### src/rtl/seq_mult8_pkg.sv
// Shared definitions for the sequential 8x8 shift-add multiplier.
// State encodings, operand width and counter width.
package seq_mult8_pkg;

    localparam int ALU_W = 8;
    localparam int CNT_W = $clog2(ALU_W) + 1;

    typedef enum logic [1:0] {
        ST_IDLE = 2'd0,
        ST_RUN  = 2'd1,
        ST_DONE = 2'd2
    } state_t;

endpackage

### src/rtl/seq_mult8_rca8.sv
// 8-bit ripple-carry adder used as the per-iteration accumulate engine.
// Plain chain of full adders, carry-out exposed for the product shift.
module seq_mult8_rca8 (
    input  logic [7:0] a_8,
    input  logic [7:0] b_8,
    input  logic       cin,
    output logic [7:0] sum,
    output logic       cout
);

    logic [8:0] c;

    // Ripple the carry through eight full-adder cells.
    always_comb begin
        c    = '0;
        sum  = '0;
        c[0] = cin;
        for (int i = 0; i < 8; i++) begin
            sum[i]   = a_8[i] ^ b_8[i] ^ c[i];
            c[i + 1] = (a_8[i] & b_8[i]) | (c[i] & (a_8[i] ^ b_8[i]));
        end
        cout = c[8];
    end

endmodule

### src/rtl/seq_mult8.sv
// Sequential 8x8 unsigned shift-add multiplier, start/busy/done handshake.
// One add-and-shift per RUN cycle; product is only written on completion.
module seq_mult8
    import seq_mult8_pkg::*;
#(
    parameter int WIDTH = ALU_W
) (
    input  logic                 clk,
    input  logic                 rst_n,
    input  logic                 start,
    input  logic [WIDTH-1:0]     a,
    input  logic [WIDTH-1:0]     b,
    output logic                 busy,
    output logic                 done,
    output logic [2*WIDTH-1:0]   product
);

    state_t             state;
    state_t             state_nx;
    logic [WIDTH-1:0]   m;
    logic [WIDTH-1:0]   p_hi;
    logic [WIDTH-1:0]   q;
    logic [CNT_W-1:0]   cnt;
    logic [WIDTH-1:0]   addend;
    logic [WIDTH-1:0]   sum;
    logic               carry;
    logic [2*WIDTH-1:0] shifted;
    logic               last;

    assign addend  = q[0] ? m : '0;
    assign shifted = {carry, sum, q[WIDTH-1:1]};
    assign last    = (cnt == CNT_W'(WIDTH - 1));
    assign busy    = (state == ST_RUN);
    assign done    = (state == ST_DONE);

    seq_mult8_rca8 u_rca8 (
        .a_8  (p_hi),
        .b_8  (addend),
        .cin  (1'b0),
        .sum  (sum),
        .cout (carry)
    );

    // State register.
    always_ff @(posedge clk or negedge rst_n) begin
        if (!rst_n) state <= ST_IDLE;
        else        state <= state_nx;
    end

    // Next-state logic; the spare encoding falls back to IDLE.
    always_comb begin
        state_nx = ST_IDLE;
        unique case (state)
            ST_IDLE: state_nx = start ? ST_RUN : ST_IDLE;
            ST_RUN:  state_nx = last ? ST_DONE : ST_RUN;
            ST_DONE: state_nx = ST_IDLE;
            default: state_nx = ST_IDLE;
        endcase
    end

    // Operand load, add-and-shift iterations and product capture.
    always_ff @(posedge clk or negedge rst_n) begin
        if (!rst_n) begin
            m       <= '0;
            p_hi    <= '0;
            q       <= '0;
            cnt     <= '0;
            product <= '0;
        end else if (state == ST_IDLE && start) begin
            m    <= a;
            q    <= b;
            p_hi <= '0;
            cnt  <= '0;
        end else if (state == ST_RUN) begin
            {p_hi, q} <= shifted;
            cnt       <= cnt + 1'b1;
            if (last) product <= shifted;
        end
    end

endmodule

### config.mk
export PLATFORM = asap7
export DESIGN_NAME = seq_mult8
export DESIGN_NICKNAME = d
export VERILOG_FILES = /design/src/rtl/seq_mult8_pkg.sv /design/src/rtl/seq_mult8_rca8.sv /design/src/rtl/seq_mult8.sv
export SDC_FILE = /design/constraint.sdc
export NUM_CORES = 1
export LEC_CHECK = 0
export BUFFER_PORTS_ARGS = -buffer_cell BUFx2_ASAP7_75t_R
export CELL_PAD_IN_SITES_DETAIL_PLACEMENT = 1
export CELL_PAD_IN_SITES_GLOBAL_PLACEMENT = 2
export CORE_MARGIN = 1
export CORE_UTILIZATION = 39
export CORNER = BC
export DETAILED_ROUTE_END_ITERATION = 8
export GPL_TIMING_DRIVEN = 0
export PLACE_DENSITY = 0.78
export SYNTH_ARGS = -nofsm -noshare
export SYNTH_HDL_FRONTEND = slang
export SYNTH_HIERARCHICAL = 1
export SYNTH_MINIMUM_KEEP_SIZE = 0
export SYNTH_SLANG_ARGS = --single-unit
### constraint.sdc
# times in ps, capacitances in fF
create_clock -name clk -period 470 [get_ports clk]
set_input_delay 47 -clock clk [delete_from_list [all_inputs] [get_ports clk]]
set_output_delay 47 -clock clk [all_outputs]
set_load 1 [all_outputs]
### asap7_excerpts/config.mk
# Some lines of asap7/config.mk
# A value set with ?= is a default, which the design's own settings replace.
export DONT_USE_CELLS          = *x1p*_ASAP7* *xp*_ASAP7*
export DONT_USE_CELLS          += SDF* ICG*
export IO_PLACER_H             ?= M4
export IO_PLACER_V             ?= M5
export PLACE_DENSITY ?= 0.60
export MIN_ROUTING_LAYER       ?= M2
export MIN_CLK_ROUTING_LAYER   ?= M4
export MAX_ROUTING_LAYER       ?= M7
### asap7_excerpts/tech.lef
# Some lines of asap7/lef/asap7_tech_1x_201209.lef
LAYER M1
  TYPE ROUTING ;
  DIRECTION VERTICAL ;
  PITCH 0.036 ;
  WIDTH 0.018 ;
END M1
LAYER M2
  TYPE ROUTING ;
  DIRECTION HORIZONTAL ;
  WIDTH 0.018 ;
  PITCH 0.045 0.036 ;
END M2
LAYER M3
  TYPE ROUTING ;
  DIRECTION VERTICAL ;
  PITCH 0.036 ;
  WIDTH 0.018 ;
END M3
LAYER M4
  TYPE ROUTING ;
  DIRECTION HORIZONTAL ;
  PITCH 0.048 ;
  WIDTH 0.024 ;
END M4
LAYER M5
  TYPE ROUTING ;
  DIRECTION VERTICAL ;
  PITCH 0.048 ;
  WIDTH 0.024 ;
END M5
LAYER M6
  TYPE ROUTING ;
  DIRECTION HORIZONTAL ;
  PITCH 0.064 ;
  WIDTH 0.032 ;
END M6
LAYER M7
  TYPE ROUTING ;
  DIRECTION VERTICAL ;
  PITCH 0.064 ;
  WIDTH 0.032 ;
  TYPE ROUTING ;
  DIRECTION VERTICAL ;
END M7
# Some lines of asap7/lef/asap7sc7p5t_28_R_1x_220121a.lef
SITE asap7sc7p5t
  CLASS CORE ;
  SIZE 0.054 BY 0.270 ;
END asap7sc7p5t
### asap7_excerpts/setRC.tcl
# Some lines of asap7/setRC.tcl
# Resistance in kohm and capacitance in fF, per um of wire. Final timing uses extracted values instead.
set_layer_rc -layer M2 -resistance 4.62311E-02 -capacitance 1.84542E-01
set_layer_rc -layer M3 -resistance 3.63251E-02 -capacitance 1.53955E-01
set_layer_rc -layer M4 -resistance 2.03083E-02 -capacitance 1.89434E-01
set_layer_rc -layer M5 -resistance 1.93005E-02 -capacitance 1.71593E-01
set_layer_rc -layer M6 -resistance 1.18619E-02 -capacitance 1.76146E-01
set_layer_rc -layer M7 -resistance 1.25311E-02 -capacitance 1.47030E-01
set_wire_rc -signal -resistance 3.23151E-02 -capacitance 1.73323E-01
set_wire_rc -clock -resistance 5.13971E-02 -capacitance 1.44549E-01
### asap7_excerpts/cells.lib
/* Excerpt of the cell library that the flow read, with its values unchanged. It holds, for a
   selection of cell families, the type with the most total area after synthesis. Some cells of the
   worst setup path after synthesis are included. Delay tables are given for some arcs of that path.
   Where several tables fit an arc's edges, the slowest sets its delay; tables that set no delay on
   this path are left out. Units and nominal conditions, the same in each file, are given once.
   Everything else is left out. */
/* asap7/lib/NLDM/asap7sc7p5t_AO_RVT_FF_nldm_211120.lib.gz */
library (asap7sc7p5t_AO_RVT_FF_nldm_211120) {
  delay_model : table_lookup;
  capacitive_load_unit (1,ff);
  leakage_power_unit : "1pW";
  time_unit : "1ps";
  voltage_unit : "1V";
  nom_temperature : 0;
  nom_voltage : 0.77;
  operating_conditions (PVT_0P77V_0C) {
    process : 1;
    temperature : 0;
    voltage : 0.77;
  }
  lu_table_template (delay_template_7x7_x1) {
    variable_1 : input_net_transition;
    variable_2 : total_output_net_capacitance;
  }
  cell (AO21x1_ASAP7_75t_R) {
    area : 0.08748;
    leakage_power () {
      value : 82.0151;
    }
    pin (Y) {
      direction : output;
      function : "(A1 * A2) + (B)";
    }
    pin (A1) {
      direction : input;
      capacitance : 0.620008;
      rise_capacitance : 0.620008;
      fall_capacitance : 0.611597;
    }
    pin (A2) {
      direction : input;
      capacitance : 0.634173;
      rise_capacitance : 0.634173;
      fall_capacitance : 0.634001;
    }
    pin (B) {
      direction : input;
      capacitance : 0.634463;
      rise_capacitance : 0.626818;
      fall_capacitance : 0.634463;
    }
  }
  cell (AO32x1_ASAP7_75t_R) {
    area : 0.11664;
    pin (Y) {
      direction : output;
      function : "(A1 * A2 * A3) + (B1 * B2)";
      timing () {
        related_pin : "A2";
        timing_sense : positive_unate;
        timing_type : combinational;
        when : "(A1 * A3 * !B1 * !B2)";
        cell_rise (delay_template_7x7_x1) {
          index_1 ("5, 10, 20, 40, 80, 160, 320");
          index_2 ("0.72, 1.44, 2.88, 5.76, 11.52, 23.04, 46.08");
          values ( \
            "16.8222, 19.3459, 23.7142, 31.6409, 46.882, 77.0978, 137.395", \
            "17.8329, 20.3579, 24.7239, 32.6523, 47.8959, 78.1151, 138.413", \
            "19.8181, 22.3486, 26.7208, 34.64, 49.8944, 80.1098, 140.404", \
            "22.7385, 25.3188, 29.7577, 37.7795, 53.0763, 83.2973, 143.608", \
            "26.8593, 29.4885, 33.9669, 42.0048, 57.391, 87.7325, 148.062", \
            "31.8453, 34.6522, 39.2447, 47.2546, 62.6536, 93.0044, 153.536", \
            "37.2865, 40.4176, 45.3549, 53.6382, 69.0748, 99.3713, 159.874" \
          );
        }
      }
    }
    pin (A1) {
      direction : input;
      capacitance : 0.555933;
      rise_capacitance : 0.551033;
      fall_capacitance : 0.555933;
    }
    pin (A2) {
      direction : input;
      capacitance : 0.469737;
      rise_capacitance : 0.469737;
      fall_capacitance : 0.466388;
    }
    pin (A3) {
      direction : input;
      capacitance : 0.517448;
      rise_capacitance : 0.517448;
      fall_capacitance : 0.513832;
    }
    pin (B1) {
      direction : input;
      capacitance : 0.485909;
      rise_capacitance : 0.485159;
      fall_capacitance : 0.485909;
    }
    pin (B2) {
      direction : input;
      capacitance : 0.443089;
      rise_capacitance : 0.443089;
      fall_capacitance : 0.437955;
    }
  }
}
/* asap7/lib/NLDM/asap7sc7p5t_SIMPLE_RVT_FF_nldm_211120.lib.gz */
library (asap7sc7p5t_SIMPLE_RVT_FF_nldm_250407) {
  lu_table_template (delay_template_7x7) {
    variable_1 : input_net_transition;
    variable_2 : total_output_net_capacitance;
  }
  cell (FAx1_ASAP7_75t_R) {
    area : 0.20412;
    cell_leakage_power : 145.43;
    leakage_power () {
      value : 145.43;
    }
    pin (CON) {
      direction : output;
      function : "(!A * !B) + (!A * !CI) + (!B * !CI)";
    }
    pin (SN) {
      direction : output;
      function : "(A * B * !CI) + (A * !B * CI) + (!A * B * CI) + (!A * !B * !CI)";
      timing () {
        related_pin : "CI";
        timing_sense : positive_unate;
        timing_type : combinational;
        when : "(!A * B)";
        cell_fall (delay_template_7x7) {
          index_1 ("5, 10, 20, 40, 80, 160, 320");
          index_2 ("0.72, 1.44, 2.88, 5.76, 11.52, 23.04, 46.08");
          values ( \
            "26.2513, 35.3848, 53.402, 89.0951, 160.297, 302.656, 587.313", \
            "27.638, 36.8233, 54.9027, 90.6886, 161.961, 304.28, 588.675", \
            "30.5261, 39.8049, 57.9584, 93.8075, 165.103, 307.413, 591.867", \
            "35.7476, 45.6047, 64.1416, 100.149, 171.524, 313.858, 598.42", \
            "43.4081, 54.8763, 75.4232, 112.767, 184.471, 326.955, 611.678", \
            "54.2142, 67.8727, 92.079, 134.595, 209.984, 353.174, 637.708", \
            "69.7499, 86.1384, 115.123, 165.58, 252.409, 404.132, 690.442" \
          );
        }
      }
    }
    pin (A) {
      direction : input;
      capacitance : 2.04328;
      rise_capacitance : 2.04328;
      fall_capacitance : 2.0414;
    }
    pin (B) {
      direction : input;
      capacitance : 2.24198;
      rise_capacitance : 2.23871;
      fall_capacitance : 2.24198;
    }
    pin (CI) {
      direction : input;
      capacitance : 1.65129;
      rise_capacitance : 1.64904;
      fall_capacitance : 1.65129;
    }
  }
}
/* asap7/lib/NLDM/asap7sc7p5t_SEQ_RVT_FF_nldm_220123.lib */
library (asap7sc7p5t_SEQ_RVT_FF_nldm_220123) {
  cell (DFFASRHQNx1_ASAP7_75t_R) {
    area : 0.37908;
    leakage_power () {
      value : 190.671;
    }
    pin (QN) {
      direction : output;
      function : "IQN";
    }
    pin (CLK) {
      direction : input;
      capacitance : 0.503152;
      rise_capacitance : 0.503152;
      fall_capacitance : 0.502958;
    }
    pin (D) {
      direction : input;
      capacitance : 0.623429;
      rise_capacitance : 0.623429;
      fall_capacitance : 0.620511;
    }
    pin (RESETN) {
      direction : input;
      capacitance : 0.802909;
      rise_capacitance : 0.802909;
      fall_capacitance : 0.800303;
    }
    pin (SETN) {
      direction : input;
      capacitance : 1.16446;
      rise_capacitance : 1.16211;
      fall_capacitance : 1.16446;
    }
    ff (IQN,IQNN) {
      clear : "!SETN";
      clocked_on : "CLK";
      next_state : "!D";
      preset : "!RESETN";
    }
  }
}
# --- After elaboration in Yosys (flattened, before gate mapping) ---
# Cells that the tools add are included.
op_classes:
  n_addsub: 1
  n_eq_ne: 3
  n_mux: 10
  bitwise: 38
  reduce_logical: 4
op_table:
  columns: ["cell", "n"]
  rows:
  - ["2-to-1 mux 8 bit", 5]
  - ["bitwise AND 1 bit", 15]
  - ["XOR 1 bit", 15]
  - ["2-to-1 mux 4 bit", 2]
  - ["bitwise OR 1 bit", 7]
  - ["adder 4 x 1 -> 4 bit, second input constant", 1]
  - ["equality test 4 x 3 -> 1 bit, second input constant", 1]
  - ["case mux 2 bit (2 select lines)", 1]
  - ["AND reduction 3 bit", 1]
  - ["equality test 2 x 1 -> 1 bit, second input constant", 1]
  - ["equality test 2 bit, second input constant", 1]
  - ["logical NOT 2 bit", 1]
  - ["2-to-1 mux 2 bit", 1]
  - ["nonzero test 2 bit", 1]
  - ["logical AND 1 bit", 1]
  - ["2-to-1 mux 1 bit", 1]
  - ["inverter 1 bit", 1]
word_totals:
  reg_bits: 46
  input_bits: 19
  out_inout_bits: 18
  wordCells: 62

# --- Longest topological paths before layout ---
depth:
  depth_word: 18
  mapped_depth: 19
  depth_no_buf: 18

# --- Hierarchy ---
# The synthesis kept the hierarchy.
modules_own_cells:
  columns: ["module", "instances", "cells_each", "area_each_um2", "seq_area_each_um2"]
  rows:
  - ["seq_mult8", 1, 198, 30.487, 17.438]
  - ["seq_mult8_rca8", 1, 24, 2.799, 0.000]

# --- Worst setup path after synthesis ---
# OpenSTA, ideal clock, no wires.
synth_timing:
  path_type: "register to register"
  from: "register q[0]"
  to: "register p_hi[6]"
  setup_time_ps: 14.9
  arrival_ps: 358.8
  required_ps: 455.1
  path_slack_ps: 96.3
  stages_incl_launch_ff: 20
  path_buffers: 1
  synth_period_minus_slack_ps: 373.7
  cell_sequence: "DFFASRHQNx1 BUFx2 NOR2x1 FAx1 INVx3 FAx1 INVx3 FAx1 INVx3 FAx1 INVx3 FAx1 INVx3 FAx1 INVx3 FAx1 INVx3 FAx1 INVx3 AO32x1"
synth_via:
  elab_chain_cells: 17
  elab_cells_between_ends: 30
  cone_classes: "3 x mux; 27 x bitwise"
synth_lines:
  columns: ["element", "line_no", "source"]
  rows:
  - ["start: declaration", "seq_mult8.sv:22", "logic [WIDTH-1:0] q;"]
  - ["start signal: assignment", "seq_mult8.sv:75", "{p_hi, q} <= shifted;"]
  - ["2-to-1 mux 8 bit", "seq_mult8.sv:30", "assign addend = q[0] ? m : '0;"]
  - ["via addend[0]", "seq_mult8.sv:24", "logic [WIDTH-1:0] addend;"]
  - ["bitwise AND 1 bit (2 in a row)", "seq_mult8_rca8.sv:20", "c[i + 1] = (a_8[i] & b_8[i]) | (c[i] & (a_8[i] ^ b_8[i]));"]
  - ["bitwise OR 1 bit", "seq_mult8_rca8.sv:20", null]
  - ["bitwise AND 1 bit", "seq_mult8_rca8.sv:20", null]
  - ["bitwise OR 1 bit", "seq_mult8_rca8.sv:20", null]
  - ["bitwise AND 1 bit", "seq_mult8_rca8.sv:20", null]
  - ["bitwise OR 1 bit", "seq_mult8_rca8.sv:20", null]
  - ["[... 2 more ...]", null, null]
  - ["bitwise AND 1 bit", "seq_mult8_rca8.sv:20", null]
  - ["bitwise OR 1 bit", "seq_mult8_rca8.sv:20", null]
  - ["bitwise AND 1 bit", "seq_mult8_rca8.sv:20", null]
  - ["bitwise OR 1 bit", "seq_mult8_rca8.sv:20", null]
  - ["XOR 1 bit", "seq_mult8_rca8.sv:19", "sum[i] = a_8[i] ^ b_8[i] ^ c[i];"]
  - ["via sum[7]", "seq_mult8.sv:25", "logic [WIDTH-1:0] sum;"]
  - ["2-to-1 mux 8 bit", "seq_mult8.sv:74", "end else if (state == ST_RUN) begin"]
  - ["2-to-1 mux 8 bit", "seq_mult8.sv:69", "end else if (state == ST_IDLE && start) begin"]
  - ["end signal: assignment", "seq_mult8.sv:75", null]
  - ["end: declaration", "seq_mult8.sv:21", "logic [WIDTH-1:0] p_hi;"]
# The timed path passes the listed nets, and every way through them passes these cells. The select of a mux whose other input is x is not followed.
# A chain may end at the register's enable or synchronous reset.

# --- Final worst setup path ---
# Same ends and word-level chain as after synthesis.

# --- Cells and area after synthesis, for the excerpt's cell types ---
synth_cells_by_type:
  columns: ["cell_type", "n", "area_um2"]
  rows:
  - ["DFFASRHQNx1", 46, 17.438]
  - ["AO21x1", 23, 2.012]
  - ["FAx1", 8, 1.633]
  - ["AO32x1", 8, 0.933]
  - ["other types (21)", 137, 11.270]
  - ["all cells", 222, 33.286]

# --- Slew, load and delay along the worst setup path after synthesis ---
# OpenSTA, ideal clock, no wires.
synth_launch:
  path_type: "register to register"
  launch_clock_arrival_ps: 0.0
synth_arcs:
  columns: ["cell_type", "arc", "edge_in_out", "in_slew_ps", "load_cap_fF", "cell_delay_ps", "out_arrival_ps"]
  rows:
  - ["DFFASRHQNx1", "CLK->QN", "rise->rise", 0.0, 0.58, 34.7, 34.7]
  - ["BUFx2", "A->Y", "rise->rise", 12.5, 9.67, 26.7, 61.4]
  - ["NOR2x1", "A->Y", "rise->fall", 31.5, 2.24, 17.7, 79.2]
  - ["FAx1", "B->CON", "fall->rise", 20.5, 1.96, 26.0, 105.2]
  - ["INVx3", "A->Y", "rise->fall", 38.5, 1.65, 7.8, 113.0]
  - ["FAx1", "CI->CON", "fall->rise", 10.1, 1.96, 21.6, 134.6]
  - ["INVx3", "A->Y", "rise->fall", 38.5, 1.65, 7.8, 142.5]
  - ["FAx1", "CI->CON", "fall->rise", 10.1, 1.96, 21.6, 164.0]
  - ["INVx3", "A->Y", "rise->fall", 38.5, 1.65, 7.8, 171.9]
  - ["FAx1", "CI->CON", "fall->rise", 10.1, 1.96, 21.6, 193.5]
  - ["INVx3", "A->Y", "rise->fall", 38.5, 1.65, 7.8, 201.3]
  - ["FAx1", "CI->CON", "fall->rise", 10.1, 1.96, 21.6, 222.9]
  - ["INVx3", "A->Y", "rise->fall", 38.5, 1.65, 7.8, 230.7]
  - ["FAx1", "CI->CON", "fall->rise", 10.1, 1.96, 21.6, 252.3]
  - ["INVx3", "A->Y", "rise->fall", 38.5, 1.65, 7.8, 260.1]
  - ["FAx1", "CI->CON", "fall->rise", 10.1, 1.96, 21.6, 281.7]
  - ["INVx3", "A->Y", "rise->fall", 38.5, 1.65, 7.8, 289.5]
  - ["FAx1", "CI->SN", "fall->fall", 10.1, 1.96, 43.4, 332.9]
  - ["INVx3", "A->Y", "fall->rise", 35.8, 1.09, 8.4, 341.3]
  - ["AO32x1", "A2->Y", "rise->rise", 9.9, 0.62, 17.5, 358.8]
synth_path_end:
  arrival_ps: 358.8
  required_ps: 455.1
  path_slack_ps: 96.3

==> summary.md <==
| Metric | Value |
|---|---|
| Hold WS | between 15 and 20 ps |
| Fin crit share | 0.842 |
| Clock Tree Buf Depth | 2 |
| Startpoint type of the worst setup path | register |
| Critical R2R Launch | q[0] |
| Rel. slew slack | 0.525 |
| Final setup fails | 0 |
| Row count | 33 |
| Vias post-DR | roughly 2.1k |
| Initial core utilization | 0.407 |
| Nets | ~340 |
| N_diodes | 0 |
| Post-CTS Hold Fix Bufs | 0 |
| Post-route ant nets | 0 |
| Yosys reg bits | 46 |
| Setup TNS | 0 ps |
| IO Pins | 37 |
| Grt total ovfl | 0 |
| Yosys cell types | 25 |
| Vias in the first global route | between 2k and 2.5k |
| Clock sink count | 46 |
| YS warnings | 33 |
| First-pass DRT Iterations | 2 |
| Clock skew | 3.15 ps |
| Post-synthesis average cell area | ~0.15 sq um |
| Routed vias/inst | 5.70 |
| PD cells | between 20000 and 25000 nW/um^2 |
| Largest net degree at the start of global routing | 47 |
| Req. time, crit path | 497 ps |
| Cell family with most CP delay | adder cells |
| Sequential cell area | around 17 sq um |
| H-tree levels | 2 |
| Sequential-to-total area share from yosys stat | 0.524 |
| RSZ-0062 raised after global routing | no |
| Area of the multi-input gates | 11.9 sq um |
| HPWL after detailed placement | 440 um |
| Setup CP Type | register to register |
| Critical-path top delay cell | FAx1 |
| CP max stage delay | between 40 and 50 ps |
| Final Hold Fails | 0 |
| Critical Path Sink | p_hi[6] |
| CP bufs+invs | 9 |
| Netlist Area Pre-Place | between 30 and 40 sq um |
| Clk pin slew, worst setup/hold paths | ~28 ps |
| CTS tree | built |
| Clock Tree Root | BUFx2 |
| Levels on crit path | 19 |
| Worst r2r path cells | 19 |
| Max cap viols | 0 |
| RD Place Congestion | ~0.53 |
| Drt initial violations | 47 |
| Clk Latency, worst-skew pair | approximately 40 ps |
| Run status | finished clean |
| Crit-path cells | BUFx2 -> NOR2x1 -> FAx1 -> INVx3 -> FAx1 -> INVx3 -> FAx1 -> INVx3 -> FAx1 -> INVx3 -> FAx1 -> INVx3 -> FAx1 -> INVx3 -> FAx1 -> INVx3 -> FAx1 -> INVx3 -> AO32x1 |
| Worst VDD drop | approximately 3.4 mV |
| Die area | approximately 130 sq um |
| WL per Instance | 1.57 um |
| Gate Count Post-Synth | between 200 and 250 |
| Area growth syn-to-layout | 21.1% |
| Fillers | between 500 and 600 |
| Arr. time, crit path | around 420 ps |
| Num CTS Buffers | 5 |
| Port bufs | 36 |
| Final wirelength | just under 600 um |
| Hold Path Class | input pin to register |
| Die W | roughly 11 um |
| Slew Viols, Final | 0 |
| Max Clk Rate | 2530 MHz |
| DIE HEIGHT | 11.2 um |
| Post-route DRC | 0 |
| Share of post-route cells with drive strength above 1 | 0.297 |
| Final core occ | 0.493 |
| Cts repair resizes | 0 |
| Gr usage total | 0.0626 |
| Post-CTS setup repair buffer count | 0 |
| CP Capture Type | register |
| Post-layout min period | between 300 and 400 ps |
| Critical path origin | q[0] |
| Crit-path max FO | 9 |
| Worst-margin pin slew | roughly 150 ps |
| R2r setup slk | about 74 ps |
| Crit Reg-Reg Endpoint | p_hi[6] |
| Area of the core | 81.8 sq um |
| First-pass GRT wire length | roughly 1000 um |
| LEAKAGE | around 18 nW |
[cell usage after synthesis]
| cell type | instances | area [sq um] |
|---|---|---|
| DFFASRHQNx1 | 46 | 17.4 |
| INVx1 | 37 | 1.62 |
| AO21x1 | 23 | 2.01 |
| NOR2x1 | 17 | 1.49 |
| INVx3 | 16 | 1.17 |
| AND2x2 | 12 | 1.05 |
| AO32x1 | 8 | 0.933 |
| AOI22x1 | 8 | 1.17 |
| BUFx2 | 8 | 0.583 |
| FAx1 | 8 | 1.63 |
| NAND2x1 | 7 | 0.612 |
| OA21x2 | 7 | 0.714 |
| OAI22x1 | 7 | 1.02 |
| OR3x1 | 3 | 0.262 |
| AND3x1 | 2 | 0.175 |
| AOI21x1 | 2 | 0.233 |
| BUFx3 | 2 | 0.175 |
| BUFx6f | 2 | 0.292 |
| AO22x1 | 1 | 0.131 |
| AOI211x1 | 1 | 0.175 |
| OAI21x1 | 1 | 0.117 |
| OR2x2 | 1 | 0.0875 |
| OR4x2 | 1 | 0.117 |
| TIEHIx1 | 1 | 0.0437 |
| TIELOx1 | 1 | 0.0437 |
[how the worst min path moves through the flow]
stage | startpoint | endpoint | slack (ps) | cells after the start
final | a[1] | m[1] | 16 | 2
after floorplan | rst_n | cnt[0] | 30 | 0
after detailed placement | q[2] | q[2] | 38 | 1
after CTS | a[3] | m[3] | 15 | 2
after global placement | q[2] | q[2] | 38 | 1
after global routing | a[5] | m[5] | 13 | 2
[report_power, final]
| part | internal [mW] | total [mW] | switching, mW |
|---|---|---|---|
| sequential | 0.252 | 0.297 | 0.0443 |
| combinational | 0.226 | 0.480 | 0.254 |
| clock | 0.0199 | 0.0642 | 0.0443 |
| total | 0.498 | 0.841 | 0.343 |
[logic make-up after synthesis]
kind of cell	after synthesis	synth area share
buf+inv	65	0.115
compound gates	58	0.195
flops	46	0.524
simple gates	43	0.114
fa+ha+maj	8	0.0491
other cells	2	0.00263
[placed cells by master, fill, tap and decap left out]
master and n:
BUFx2 51, DFFASRHQNx1 46, TIEHIx1 46, INVx1 37
AO21x1 23, NOR2x1 17, INVx3 16, AND2x2 12
AO32x1 8, AOI22x1 8, FAx1 8, OA21x2 7
NAND2x1 7, OAI22x1 7, OR3x1 3, BUFx3 2
BUFx6f 2, AND3x1 2, AOI21x1 2, OR4x2 1
OAI21x1 1, OR2x2 1, AOI211x1 1, AO22x1 1
TIELOx1 1
[stage by stage]
stage,instances,cell area (sq um),power [mW],setup slack (ps)
after floorplan,267,35.3,0.712,96.3
after global placement,369,39.8,0.781,82.5
after detailed placement,369,39.8,0.786,76.6
after CTS,376,40.3,0.848,71.7
after global routing,376,40.3,0.880,55.8
final,376,40.3,0.841,74.1
[cell type report]
cell class              count  share of cell area
multi-input cells         109               0.296
plain buffers              12              0.0260
inverters                  53              0.0691
flip-flops and latches     46               0.433
well taps                  66              0.0477
tie cells                  47              0.0510
clock buffers               7              0.0127
repair buffers             36              0.0651
[metal layers]
metal	vias to the layer above	routed length [um]	GRT usage
M6	0	0	0
M4	19	43	0.0219
M3	89	276	0.122
M5	0	17	0.0181
M7	-	0	0
M1	808	-	-
M2	1228	254	0.146
[registers in the layout, indices dropped and copies added, names as in the netlist]
| signal | flops |
|---|---|
| product | 16 |
| m | 8 |
| p_hi | 8 |
| q | 8 |
| cnt | 4 |
| state | 2 |
Power figures use the tool's default switching activity.
